==> src/rtl/cordic_sincos_iter_if.sv <==
// Phase-in / sin-cos-out handshake bundle for cordic_sincos_iter.
// The slave modport is the CORDIC core; the master modport is its user.
interface cordic_sincos_iter_if #(
  parameter int unsigned WIDTH = 16
) ();
  logic             in_valid;
  logic             in_ready;
  logic [WIDTH-1:0] in_phase;
  logic             out_valid;
  logic             out_ready;
  logic [WIDTH-1:0] out_cos;
  logic [WIDTH-1:0] out_sin;

  modport slave (
    input  in_valid, in_phase, out_ready,
    output in_ready, out_valid, out_cos, out_sin
  );

  modport master (
    output in_valid, in_phase, out_ready,
    input  in_ready, out_valid, out_cos, out_sin
  );
endinterface

==> src/rtl/cordic_sincos_iter.sv <==
// Iterative CORDIC sin/cos: one micro-rotation per clock, one job in flight.
// Full-circle input is folded to the first quadrant and unfolded on the way out.
module cordic_sincos_iter #(
  parameter int unsigned WIDTH = 16,
  parameter int unsigned ITER  = 14,
  parameter int unsigned GUARD = 2
) (
  input  logic                 clk,
  input  logic                 rst,
  cordic_sincos_iter_if.slave  bus,
  output logic                 busy
);
  localparam int unsigned XW = WIDTH + GUARD + 1;
  localparam int unsigned ZW = WIDTH + GUARD;
  localparam int unsigned CW = $clog2(ITER);
  localparam real         PI = 3.14159265358979323846;
  localparam real         KGAIN = 0.6072529350;

  localparam logic signed [XW-1:0] X_INIT =
    XW'($rtoi(KGAIN * (2.0 ** (WIDTH - 2 + GUARD)) + 0.5));
  localparam int                   RND_I = (GUARD > 0) ? (1 << (GUARD - 1)) : 0;
  localparam int                   MAX_I = (1 << (WIDTH - 1)) - 1;
  localparam logic signed [XW+1:0] RND = (XW + 2)'(RND_I);
  localparam logic signed [XW+1:0] SAT_HI = (XW + 2)'(MAX_I);
  localparam logic signed [XW+1:0] SAT_LO = -SAT_HI;
  localparam logic [CW-1:0]        LAST = CW'(ITER - 1);

  // atan(2^-i) in turns scaled to 2^ZW; small angles use a two-term series.
  function automatic int unsigned atan_fix(input int unsigned i);
    real a;
    real t;
    t = 1.0;
    for (int unsigned k = 0; k < i; k++) t = t / 2.0;
    case (i)
      0:       a = 0.78539816339744831;
      1:       a = 0.46364760900080612;
      2:       a = 0.24497866312686414;
      3:       a = 0.12435499454676144;
      4:       a = 0.06241880999595735;
      5:       a = 0.031239833430268277;
      6:       a = 0.015623728620476831;
      7:       a = 0.0078123410601011113;
      8:       a = 0.0039062301319669718;
      9:       a = 0.0019531225164788188;
      10:      a = 0.00097656218955931943;
      11:      a = 0.00048828121119489829;
      12:      a = 0.00024414062014936177;
      13:      a = 0.00012207031189367021;
      14:      a = 6.1035156174208773e-05;
      15:      a = 3.0517578115526096e-05;
      default: a = t - t * t * t / 3.0;
    endcase
    return $rtoi(a / (2.0 * PI) * (2.0 ** ZW) + 0.5);
  endfunction

  logic [ZW-1:0] atan_lut [ITER];
  for (genvar g = 0; g < ITER; g++) begin : g_atan
    localparam int unsigned AV = atan_fix(g);
    assign atan_lut[g] = AV[ZW-1:0];
  end

  // Round half up, drop guard bits, clamp symmetrically.
  function automatic logic [WIDTH-1:0] to_out(input logic signed [XW:0] v);
    logic signed [XW+1:0] r;
    r = {v[XW], v} + RND;
    r = r >>> GUARD;
    if (r > SAT_HI)      r = SAT_HI;
    else if (r < SAT_LO) r = SAT_LO;
    return r[WIDTH-1:0];
  endfunction

  typedef enum logic [1:0] {StIdle, StRot, StDone} state_e;

  state_e               state_q, state_d;
  logic [CW-1:0]        cnt_q, cnt_d;
  logic signed [XW-1:0] x_q, x_d, y_q, y_d;
  logic signed [ZW-1:0] z_q, z_d;
  logic [1:0]           q_q, q_d;
  logic [WIDTH-1:0]     cos_q, cos_d, sin_q, sin_d;

  logic signed [XW-1:0] x_sh, y_sh, x_rot, y_rot;
  logic signed [ZW-1:0] z_rot;
  logic signed [XW:0]   u_cos, u_sin;

  always_ff @(posedge clk or posedge rst) begin
    if (rst) begin
      state_q <= StIdle;
      cnt_q   <= '0;
      x_q     <= '0;
      y_q     <= '0;
      z_q     <= '0;
      q_q     <= '0;
      cos_q   <= '0;
      sin_q   <= '0;
    end else begin
      state_q <= state_d;
      cnt_q   <= cnt_d;
      x_q     <= x_d;
      y_q     <= y_d;
      z_q     <= z_d;
      q_q     <= q_d;
      cos_q   <= cos_d;
      sin_q   <= sin_d;
    end
  end

  always_comb begin
    state_d = state_q;
    cnt_d   = cnt_q;
    x_d     = x_q;
    y_d     = y_q;
    z_d     = z_q;
    q_d     = q_q;
    cos_d   = cos_q;
    sin_d   = sin_q;

    x_sh = x_q >>> cnt_q;
    y_sh = y_q >>> cnt_q;
    if (!z_q[ZW-1]) begin
      x_rot = x_q - y_sh;
      y_rot = y_q + x_sh;
      z_rot = z_q - $signed(atan_lut[cnt_q]);
    end else begin
      x_rot = x_q + y_sh;
      y_rot = y_q - x_sh;
      z_rot = z_q + $signed(atan_lut[cnt_q]);
    end

    // Unfold from the just-completed rotation so the result lands on the final edge.
    u_cos = '0;
    u_sin = '0;
    unique case (q_q)
      2'd0: begin u_cos =  {x_rot[XW-1], x_rot}; u_sin =  {y_rot[XW-1], y_rot}; end
      2'd1: begin u_cos = -{y_rot[XW-1], y_rot}; u_sin =  {x_rot[XW-1], x_rot}; end
      2'd2: begin u_cos = -{x_rot[XW-1], x_rot}; u_sin = -{y_rot[XW-1], y_rot}; end
      2'd3: begin u_cos =  {y_rot[XW-1], y_rot}; u_sin = -{x_rot[XW-1], x_rot}; end
      default: ;
    endcase

    unique case (state_q)
      StIdle: begin
        if (bus.in_valid) begin
          state_d = StRot;
          cnt_d   = '0;
          x_d     = X_INIT;
          y_d     = '0;
          z_d     = $signed(ZW'(bus.in_phase[WIDTH-3:0]) << GUARD);
          q_d     = bus.in_phase[WIDTH-1 -: 2];
        end
      end
      StRot: begin
        x_d   = x_rot;
        y_d   = y_rot;
        z_d   = z_rot;
        cnt_d = cnt_q + CW'(1);
        if (cnt_q == LAST) begin
          state_d = StDone;
          cnt_d   = '0;
          cos_d   = to_out(u_cos);
          sin_d   = to_out(u_sin);
        end
      end
      StDone: begin
        if (bus.out_ready) state_d = StIdle;
      end
      default: state_d = StIdle;
    endcase
  end

  assign bus.in_ready  = (state_q == StIdle);
  assign bus.out_valid = (state_q == StDone);
  assign bus.out_cos   = cos_q;
  assign bus.out_sin   = sin_q;
  assign busy          = (state_q != StIdle);

endmodule
==> src/flat_wrapper.sv <==
// flat-port wrapper written by rule: the top's interface ports become plain ports
module cordic_sincos_iter_flat 
#(
  parameter int unsigned WIDTH = 16,
  parameter int unsigned ITER  = 14,
  parameter int unsigned GUARD = 2
)
  (clk, rst, busy, bus_in_valid, bus_in_phase, bus_out_ready, bus_in_ready, bus_out_valid, bus_out_cos, bus_out_sin);
  cordic_sincos_iter_if #(.WIDTH(WIDTH)) bus_i ();
  input  logic clk;
  input  logic rst;
  output logic busy;
  input wire logic [$bits(bus_i.in_valid)-1:0] bus_in_valid;
  input wire logic [$bits(bus_i.in_phase)-1:0] bus_in_phase;
  input wire logic [$bits(bus_i.out_ready)-1:0] bus_out_ready;
  output wire logic [$bits(bus_i.in_ready)-1:0] bus_in_ready;
  output wire logic [$bits(bus_i.out_valid)-1:0] bus_out_valid;
  output wire logic [$bits(bus_i.out_cos)-1:0] bus_out_cos;
  output wire logic [$bits(bus_i.out_sin)-1:0] bus_out_sin;
  assign bus_i.in_valid = bus_in_valid;
  assign bus_i.in_phase = bus_in_phase;
  assign bus_i.out_ready = bus_out_ready;
  assign bus_in_ready = bus_i.in_ready;
  assign bus_out_valid = bus_i.out_valid;
  assign bus_out_cos = bus_i.out_cos;
  assign bus_out_sin = bus_i.out_sin;
  cordic_sincos_iter #(.WIDTH(WIDTH), .ITER(ITER), .GUARD(GUARD)) u_core (.clk(clk), .rst(rst), .bus(bus_i), .busy(busy));
endmodule
==> config.mk <==
export PLATFORM = asap7
export DESIGN_NAME = cordic_sincos_iter_flat
export DESIGN_NICKNAME = d
export VERILOG_FILES = /design/src/rtl/cordic_sincos_iter_if.sv /design/src/rtl/cordic_sincos_iter.sv /design/src/flat_wrapper.sv
export SDC_FILE = /design/constraint.sdc
export NUM_CORES = 1
export LEC_CHECK = 0
export BUFFER_PORTS_ARGS = -buffer_cell BUFx2_ASAP7_75t_R
export CORE_MARGIN = 1.2
export CORE_UTILIZATION = 25
export CORNER = WC
export DETAILED_ROUTE_END_ITERATION = 16
export GPL_ROUTABILITY_DRIVEN = 1
export PLACE_DENSITY = 0.5
export RECOVER_POWER = 25
export SYNTH_ARGS = -nofsm -noshare
export SYNTH_HDL_FRONTEND = slang
export SYNTH_SLANG_ARGS = --single-unit
==> constraint.sdc <==
# times in ps, capacitances in fF
create_clock -name clk -period 2180 [get_ports clk]
set_input_delay 436 -clock clk [delete_from_list [all_inputs] [get_ports clk]]
set_output_delay 436 -clock clk [all_outputs]
set_load 2 [all_outputs]
== Word level (Yosys, flattened, before mapping) ==
Memories as Yosys holds them, arrays and structs flattened.
Index checks and enable logic that the tools add are counted.

* Memory bits (read-only): 288
* Output and inout port bits: 35
* Bits in registers: 96
* Logic and storage cells: 69
* Input bits: 20
* Memories kept: 1

{| class="wikitable"
|+ Memory list
! memory !! words !! width !! read ports !! clocked after Yosys merged registers in !! write ports !! RTL line !! RTL
|-
| (no name shown) || 16 || 18 || 1 || 0 || 0 || cordic_sincos_iter.sv:126 || <nowiki>z_rot = z_q + $signed(atan_lut[cnt_q]);</nowiki>
|}

* Add/subtract/negate cells: 11
* Reduce and logical (&&, ||, !) cells: 8
* Bitwise operators: 1
* Shift-type cells: 2
* Muxes and demuxes: 24
* Magnitude comparators: 5
* Equal/unequal tests: 9

{| class="wikitable"
|+ Operators by type and width
! kind !! number
|-
| case mux 20 bit (4 select lines) || 2
|-
| two-way mux 19 bit || 4
|-
| case mux 19 bit (2 select lines) || 2
|-
| two-way mux 18 bit || 4
|-
| two-way mux 16 bit || 4
|-
| adder 20 x 3 -> 21 bit, second input constant || 2
|-
| negation 20 bit || 2
|-
| adder 19 bit || 2
|-
| greater-than comparator 19 x 16 -> 1 bit, second input constant || 2
|-
| less-than comparator 19 x 16 -> 1 bit, second input constant || 2
|-
| >>> shifter 19 x 4 -> 19 bit || 2
|-
| subtractor 19 bit || 2
|-
| case mux 18 bit (2 select lines) || 1
|-
| adder 18 bit || 1
|-
| subtractor 18 bit || 1
|-
| two-way mux 4 bit || 2
|-
| case mux 4 bit (2 select lines) || 1
|-
| equality test 2 bit, second input constant || 3
|-
| two-way mux 2 bit || 3
|-
| case mux 2 bit (3 select lines) || 1
|-
| AND reduction 2 bit || 3
|-
| >= comparator 5 bit, second input constant || 1
|-
| inverter 4 -> 5 bit || 1
|-
| adder 4 x 1 -> 4 bit, second input constant || 1
|-
| other kinds (7) || 11
|}

== Depth between registers and ports, before layout ==
Gate-level depths: netlist of run 1.

* Depth in word-level cells: 9
* Mapped depth: 37
* Gate-level depth less buffers: 30

== Least setup slack after synthesis of run 1 ==
OpenSTA, ideal clock, no wires.

* Path kind: reg-to-reg
* Start point: register u_core.cnt_q[3]
* End point: register u_core.sin_q[8] (netlist: u_core.bus.out_sin[8])
* Arrival: 1639.4 ps
* Path buffers: 5
* Data required time: 2169.1 ps
* Slack: 529.7 ps
* Clock period less this slack: 1650.3 ps
* Stages on the path, launching flop included: 29
* Library setup time: 10.9 ps
* Cell sequence: DFFASRHQNx1 > BUFx2 > INVx1 > BUFx2 > BUFx2 > OA21x2 > OA21x2 > XNOR2x2 > FAx1 > INVx1 > FAx1 > INVx1 > OR3x1 > OR4x1 > AND3x1 > AO21x1 > OR3x1 > OR5x1 > OR5x1 > BUFx3 > OR4x1 > OR3x1 > OR5x1 > OA211x2 > OA21x2 > OA31x2 > OR3x1 > OA211x2 > BUFx3

* Word-level cells in the longest chain between the ends: 9
* Elaborated cells on any way between the ends: 18
* Classes of those cells: add/sub (7); order compare (2); eq/ne (1); shift (2); mux (5); reduce/logical (1)

{| class="wikitable"
|+ RTL lines
! what !! RTL line !! RTL
|-
| start: declaration || cordic_sincos_iter.sv:75 || <nowiki>logic [CW-1:0] cnt_q, cnt_d;</nowiki>
|-
| start signal: assignment || cordic_sincos_iter.sv:97 || <nowiki>cnt_q <= cnt_d;</nowiki>
|-
| >>> shifter 19 x 4 -> 19 bit, on equally long branches || cordic_sincos_iter.sv:118, cordic_sincos_iter.sv:117 ||
|-
| subtractor 19 bit, or another cell as far along || cordic_sincos_iter.sv:120 || <nowiki>x_rot = x_q - y_sh;</nowiki>
|-
| two-way mux 19 bit || cordic_sincos_iter.sv:119 || <nowiki>if (!z_q[ZW-1]) begin</nowiki>
|-
| negation 20 bit, on equally long branches || cordic_sincos_iter.sv:136, cordic_sincos_iter.sv:135 ||
|-
| case mux 20 bit (4 select lines) || cordic_sincos_iter.sv:132 || <nowiki>unique case (q_q)</nowiki>
|-
| adder 20 x 3 -> 21 bit || cordic_sincos_iter.sv:65 || <nowiki>r = {v[XW], v} + RND;</nowiki>
|-
| less-than comparator 19 x 16 -> 1 bit || cordic_sincos_iter.sv:68 || <nowiki>else if (r < SAT_LO) r = SAT_LO;</nowiki>
|-
| two-way mux 16 bit || cordic_sincos_iter.sv:68 ||
|-
| two-way mux 16 bit || cordic_sincos_iter.sv:67 || <nowiki>if (r > SAT_HI) r = SAT_HI;</nowiki>
|-
| end signal: assignment || cordic_sincos_iter.sv:103 || <nowiki>sin_q <= sin_d;</nowiki>
|-
| end: declaration || cordic_sincos_iter.sv:79 || <nowiki>logic [WIDTH-1:0] cos_q, cos_d, sin_q, sin_d;</nowiki>
|}

Parallel ways exist; a longest one is shown, timed or not.
A chain may end at the register's enable or synchronous reset.

== Final worst setup path of run 1 ==
* Start point: register u_core.cnt_q[2]
* End point: register u_core.sin_q[13] (netlist: u_core.bus.out_sin[13])

The elaborated chain is that of the path after synthesis.

==> impl_results.md, run 1 <==
* GR Util M3 at 0.1547
* Drt drc at 0
* Sink Count at 96
* Number of global-route vias before repair at 17030
* Simple-gate share of the synthesized area at 0.2645
* Sequential-to-total area share from yosys stat at 0.1504
* Status: complete, but fails checks
* Top_reg_cell synth: DFFASRHQNx1
* Hold Path Class: reg -> reg
* Ys Warns at 1
* Worst skew pair latency at 91 ps
* Max cap viols at 0
* Max clock buf depth at 2
* First-pass GRT wire length at 10.56 mm
* Setup CP Type: reg -> reg
* Die Y-Extent at 33.51 um
* Number of antenna diodes at 0
* Vias per Instance at 8.870
* DR WL M3 at 3.591 mm
* CP required at 2264 ps
* Final period util at 0.8354
* Grt total ovfl at 0
* Area contributors post-synth: DFFASRHQNx1, XNOR2x2, NAND2x1, AO21x1, OA21x2
* Failing checks: max-slew violations
* Hold violation count in the final report at 0
* Num CTS Buffers at 9
* Post-Synthesis Mean Instance Area at 0.1232 um^2
* Core footprint at roughly 960 um^2
* Antenna viol nets, final at 0
* Final HPWL DP at 5.639 mm
* Cell variety after synth at 50
* CP endpoint kind: flip-flop
* Most used standard cell by instance count after synthesis: NAND2x1
* GR Layer Usage M2 at 0.1862
* Post_cts resized at 0
* Post-synth top cells: NAND2x1, BUFx2, AO21x1, OA21x2, INVx1
* DIE AREA at 1123 um^2
* Largest area contributor in the netlist: DFFASRHQNx1
* Share of the synthesized area in the top cell type at 0.1504
* Setup violations, final at 0
* Xor/xnor share of the synthesized area at 0.1029
* PortBufs at 54
* Largest net degree at the start of global routing at 82
* CTS H-tree lvls at 3
* Final net count at around 2000
* GRT Overall Usage at 0.07565
* Synth Instances at 1964
* Worst relative slew slack at -0.6017
* Minimum clock period at ~1800 ps
* First-pass DRT Iterations at 5
* Synthesized cell area at roughly 240 um^2
* Total setup buffers inserted after CTS at 0
* Worst Path Arrival at 1906 ps
* Max-slew violations at 135
* Row cnt at approximately 110
* Area growth, synth to finish at 3.591%
* Initial DRC Count at approximately 580
* Cts hold-fix bufs at 0
* Routed WL per cell at 3.218 um
* DR vias at between 20000 and 25000
* Clock skew at 7.611 ps
* # IOs at 55
* Gp weighted congestion at 0.5979
* Async set or reset register ratio after synthesis at 1.000
* Setup_tns at 0 ps
* CTS tree: done
* GR Util M4 at 0.01186
* Post-synthesis register bit count at 96
* Initial Util at 0.2532
* Share of layout cells above drive strength 1 at 0.3745
* Adder-Cell Fraction of Synth Area at 0.02530
* Crit path launch type: flip-flop
* Die W at 33.51 um
* GRT busiest layer: M2
* Combinational family with the most area after synthesis: compound AO/OA/AOI/OAI gates
* Clock-pin slew on the worst setup and hold paths at roughly 38 ps
* Final wirelength at 7.304 mm
* RSZ-0062 raised after global routing: no
* DR WL M4 at between 500 and 600 um
* Compound-gate portion of the synthesized area at 0.3823
* Crit-path max FO at 28
* Wire length on M2 at 3.045 mm
* Root buf cell: BUFx8
* Tightest Pin Transition at between 500 and 600 ps
* Highest clock rate at 0.5491 GHz
==> worst paths after layout <==
path	start	end	slack (ps)	cells after the start
min	u_core.z_q[6]$_DFFE_PP0P_	u_core.z_q[6]$_DFFE_PP0P_	84	1
min in group asynchronous	rst	u_core.x_q[9]$_DFFE_PP0P_	458	2
max reg2reg	u_core.cnt_q[2]$_DFFE_PP0P_	u_core.bus.out_sin[13]$_DFFE_PP0P_	359	25
max in group asynchronous	rst	u_core.bus.out_cos[10]$_DFFE_PP0P_	1339	3
min reg2reg	u_core.z_q[6]$_DFFE_PP0P_	u_core.z_q[6]$_DFFE_PP0P_	84	1
max	u_core.cnt_q[2]$_DFFE_PP0P_	u_core.bus.out_sin[13]$_DFFE_PP0P_	359	25
==> critical path: stages, from the launching register on <==
cell         delay, ps
DFFASRHQNx1         92
BUFx2              106
AND2x2             117
AO22x1              76
OA21x2              49
OA21x2              38
XNOR2x2             61
FAx1                53
INVx1               34
FAx1               109
INVx1               61
OR3x1               53
OR4x1               68
AND3x1              41
AO21x1              53
OR3x1               58
OR5x1               94
OR5x1              118
OR4x1               94
OR3x1               70
OR5x1               75
OA211x2             55
OA21x2              48
AND2x2              35
AO221x2             83
OA211x2             63
==> cell families after synthesis <==
kind of cell | Yosys count
buffers and inverters | 281
other | 1
and+or+nand+nor | 676
DFF | 96
AOI/OAI and AO/OA | 715
xor gates and xnor gates | 155
adders and majority gates | 40
==> metrics by stage <==
step	hold slack [ps]	utilization	instances	worst slack, ps	cell area (um^2)
finish	84.14	0.2623	2270	358.9	250.7
global route	86.80	0.2623	2270	308.1	250.7
CTS	84.37	0.2624	2270	375.6	250.8
detailed placement	83.73	0.2590	2254	380.0	247.5
global placement	82.11	0.2590	2254	391.7	247.5
floorplan	79.05	-	2059	529.7	246.2
==> cell usage in the layout (no fill, tap or decap), types with 13 or more instances in the layout <==
cell type | synthesis | routed
AOI221x1 | 31 | 31
NOR3x1 | 19 | 19
OA21x2 | 117 | 117
AO221x1 | 31 | 31
AOI211x1 | 27 | 27
AND3x1 | 83 | 83
AND4x1 | 26 | 26
AOI22x1 | 26 | 26
AO31x2 | 15 | 15
OR3x1 | 88 | 88
AO21x1 | 139 | 139
AND5x1 | 13 | 13
OR5x1 | 18 | 18
AND2x2 | 110 | 110
OAI22x1 | 14 | 14
OR4x1 | 34 | 34
XOR2x2 | 39 | 39
DFFASRHQNx1 | 96 | 96
AO32x1 | 35 | 35
AOI21x1 | 46 | 46
NAND3x1 | 19 | 19
NAND2x1 | 151 | 151
MAJx2 | 28 | 28
AO22x1 | 23 | 23
TIEHIx1 | 1 | 96
BUFx2 | 144 | 64
XNOR2x2 | 113 | 113
OA211x2 | 100 | 100
OR2x2 | 50 | 50
NOR2x1 | 62 | 62
OAI21x1 | 40 | 40
AO211x2 | 17 | 17
INVx1 | 114 | 109
OA31x2 | 35 | 35
==> per-layer routing <==
layer | part of all wire | vias up
M3 | 0.49 | 1172
M6 | 0 | 0
M2 | 0.42 | 11690
M4 | 0.071 | 87
M1 | - | 7182
M5 | 0.020 | 2
M7 | 0 | -
==> cell type report <==
cell class | instances | area (um^2)
sequential | 96 | 36.39
clock inverter | 7 | 1.720
clock buffer | 9 | 1.575
multi-input combinational | 1586 | 187.6
fill | 4245 | 705.0
inverter | 115 | 5.118
tie | 96 | 4.199
tap | 286 | 8.340
timing repair buffer | 75 | 5.803
==> flip-flops by register name, summed over array words and instances (netlist names) <==
signal and flops:
u_core.y_q 19, u_core.bus.out_sin 16, u_core.state_q 2, u_core.cnt_q 4, u_core.z_q 18, u_core.x_q 19
u_core.bus.out_cos 16, u_core.q_q 2
Power of run 1 is left out: the tool's default activity adds up to more than one toggle a clock period on the data nets, which glitch-free logic cannot reach.
==> run 2: changes to the inputs <==
Settings changed: PLACE_DENSITY 0.5 to 0.52.
Clock period 2180 ps to 1510 ps, I/O delays scaled along.
==> run 2 against run 1 <==
The flow still finishes with violations (max-slew violations); sequential share of layout area down 0.82 points; clock-buffer cell count up 1; hold slack worse by 1.8 ps; register-to-register slack worse by 330 ps; final cell count up 8.1%; setup slack worse by 330 ps; first-iteration DRC count down 21%; critical path depth up 1; via count up 4.3%; core utilization up 1.6 points; flip-flop and latch count unchanged; non-clock buffer count up 181.
==> impl_results.md, run 2 (synthesis gave the netlist of run 1 again) <==
* Vias per Instance at 8.562 (-3.5%)
* Number of global-route vias before repair at 17830 (+4.7%)
* Core footprint at 955.7 um^2 (unchanged)
* # fillers at 4325 (+1.9%)
* Clock skew at 6.741 ps (-0.8698 ps)
* # IOs at 55 (unchanged)
* Status: complete, but fails checks
* Largest net degree at the start of global routing at 69 (-16%)
* Setup violations, final at 0 (unchanged)
* Routed WL per cell at 3.049 um (-5.2%)
* Clock-pin slew on the worst setup and hold paths at 32 ps (-6 ps)
* Crit path launch type: flip-flop
* Worst Path Arrival at 1543 ps (-362 ps)
* First-pass DRT Iterations at 4 (-1)
* DIE AREA at 1123 um^2 (unchanged)
* First-pass GRT wire length at 10.73 mm (+1.6%)
* CTS tree: done
* CP endpoint kind: flip-flop
* Row cnt at 114 (unchanged)
* DR vias at 21000 (+4.3%)
* Crit-path max FO at 13 (-54%)
* Critical Path Max Stage Delay at 123 ps (+5 ps)
* Die Y-Extent at 33.51 um (unchanged)
* Commonest non-fill, non-tap cells in the layout: BUFx2, NAND2x1, AO21x1
* Final Util at 0.2779 (+0.01562)
* Final period util at 0.9837 (+0.1483)
* Most common cell after layout, fill and taps aside: BUFx2
* Hold Path Class: reg -> reg
* Number of antenna diodes at 0 (unchanged)
* Final net count at 2194 (+9.1%)
* Antenna viol nets, final at 0 (unchanged)
* Worst skew pair latency at 88 ps (-3 ps)
* Area growth, synth to finish at 9.760%
* Biggest regs: u_core.x_q (19), u_core.y_q (19), u_core.z_q (18)
* Hold violation count in the final report at 0 (unchanged)
* Slowest CP cell: DFFASRHQNx1
* Root buf cell: BUFx8
* Initial Util at 0.2532 (unchanged)
* Final HPWL DP at 5.881 mm (+4.3%)
* Tightest Pin Transition at 562.3 ps (+49.76 ps)
* Grt total ovfl at 0 (unchanged)
* PortBufs at 54 (unchanged)
* Max clock buf depth at 2 (unchanged)
* Sink Count at 96 (unchanged)
* Drt drc at 0 (unchanged)
* CTS H-tree lvls at 3 (unchanged)
* Cts hold-fix bufs at 0 (unchanged)
* CP required at 1568 ps (-697 ps)
* Initial DRC Count at 461 (-21%)
* Gp weighted congestion at 0.6272 (+4.9%)
* RSZ-0062 raised after global routing: yes
* Final wirelength at 7.479 mm (+2.4%)
* Minimum clock period at 1485 ps (-335.7 ps)
* Num CTS Buffers at 9 (unchanged)
* Highest clock rate at 0.6732 GHz (+23%)
* GRT Overall Usage at 0.07652 (+0.0008696)
* Failing checks: max-slew violations
* Share of layout cells above drive strength 1 at 0.4347 (+0.06021)
* Setup CP Type: reg -> reg
* Max-slew violations at 99 (-27%)
* Worst relative slew slack at -0.7572 (-0.1555)
* Max cap viols at 0 (unchanged)
* Die W at 33.51 um (unchanged)
[run 2: cell count changes in the layout (fill, tap and decap cells not counted), sizes merged]
cell     delta
OA31        +1
INV         +1
AO221       +1
CKINVDC     -2
BUF       +182
[run 2: routing by layer]
layer  GRT usage  wire length, um  vias to the layer above
M6             0                0                        0
M5       0.01076              119                        0
M7             0                0                        -
M2        0.1870             3011                    12000
M3        0.1567             3667                     1334
M1             -                -                     7555
M4       0.01538              681                      116
[run 2: final cells by class]
cell class,count,area (um^2),area share
multi-input combinational,1588,188.6,0.7099
sequential,96,36.39,0.1370
timing repair buffer,256,20.21,0.07607
tap,286,8.340,0.03140
inverter,115,5.161,0.01943
tie,96,4.199,0.01581
clock buffer,10,1.750,0.006587
clock inverter,6,1.021,0.003842
[run 2: what timing repair did]
action | 4_1_cts | 5_1_grt
gates cloned | 0 | 7
pin swaps | 0 | 26
setup endpoints to repair | 15 | 31
setup buffers | 0 | 34
resized for setup | 3 | 44
[run 2: path summary, 6_finish.rpt]
| check | startpoint | to | slack [ps] | depth (start not counted) |
|---|---|---|---|---|
| worst max-delay path | u_core.cnt_q[1]$_DFFE_PP0P_ | u_core.bus.out_sin[12]$_DFFE_PP0P_ | 25 | 26 |
| worst min-delay path | u_core.bus.out_sin[15]$_DFFE_PP0P_ | u_core.bus.out_sin[15]$_DFFE_PP0P_ | 82 | 1 |
| worst max register to register | u_core.cnt_q[1]$_DFFE_PP0P_ | u_core.bus.out_sin[12]$_DFFE_PP0P_ | 25 | 26 |
| worst min register to register | u_core.bus.out_sin[15]$_DFFE_PP0P_ | u_core.bus.out_sin[15]$_DFFE_PP0P_ | 82 | 1 |
| max in group asynchronous | rst | u_core.bus.out_cos[4]$_DFFE_PP0P_ | 756 | 3 |
| min in group asynchronous | rst | u_core.x_q[8]$_DFFE_PP0P_ | 362 | 2 |
[run 2: metrics by stage]
step                      area (um^2)  setup TNS, ps  cells  setup slack, ps  hold WS (ps)
final                           265.6              0   2453            24.59         82.34
after CTS                       261.0              0   2412            1.004         82.66
after floorplan                 246.9          -1077   2059           -75.39         79.04
after detailed placement        258.2         -178.6   2396           -15.73         82.96
after global placement          258.2         -83.46   2396           -10.73         82.25
after global routing            265.6         -8.600   2453           -3.723         86.69
[run 2: worst max-delay path: cells and delay by family (launching register included)]
kind                   cells  cell delay, ps
buffers and inverters      6             290
flip-flops                 1             123
AND/OR/NAND/NOR            9             472
AO/OA/AOI/OAI             10             514
XOR/XNOR                   1              46
Power of run 2 is left out for the same reason.
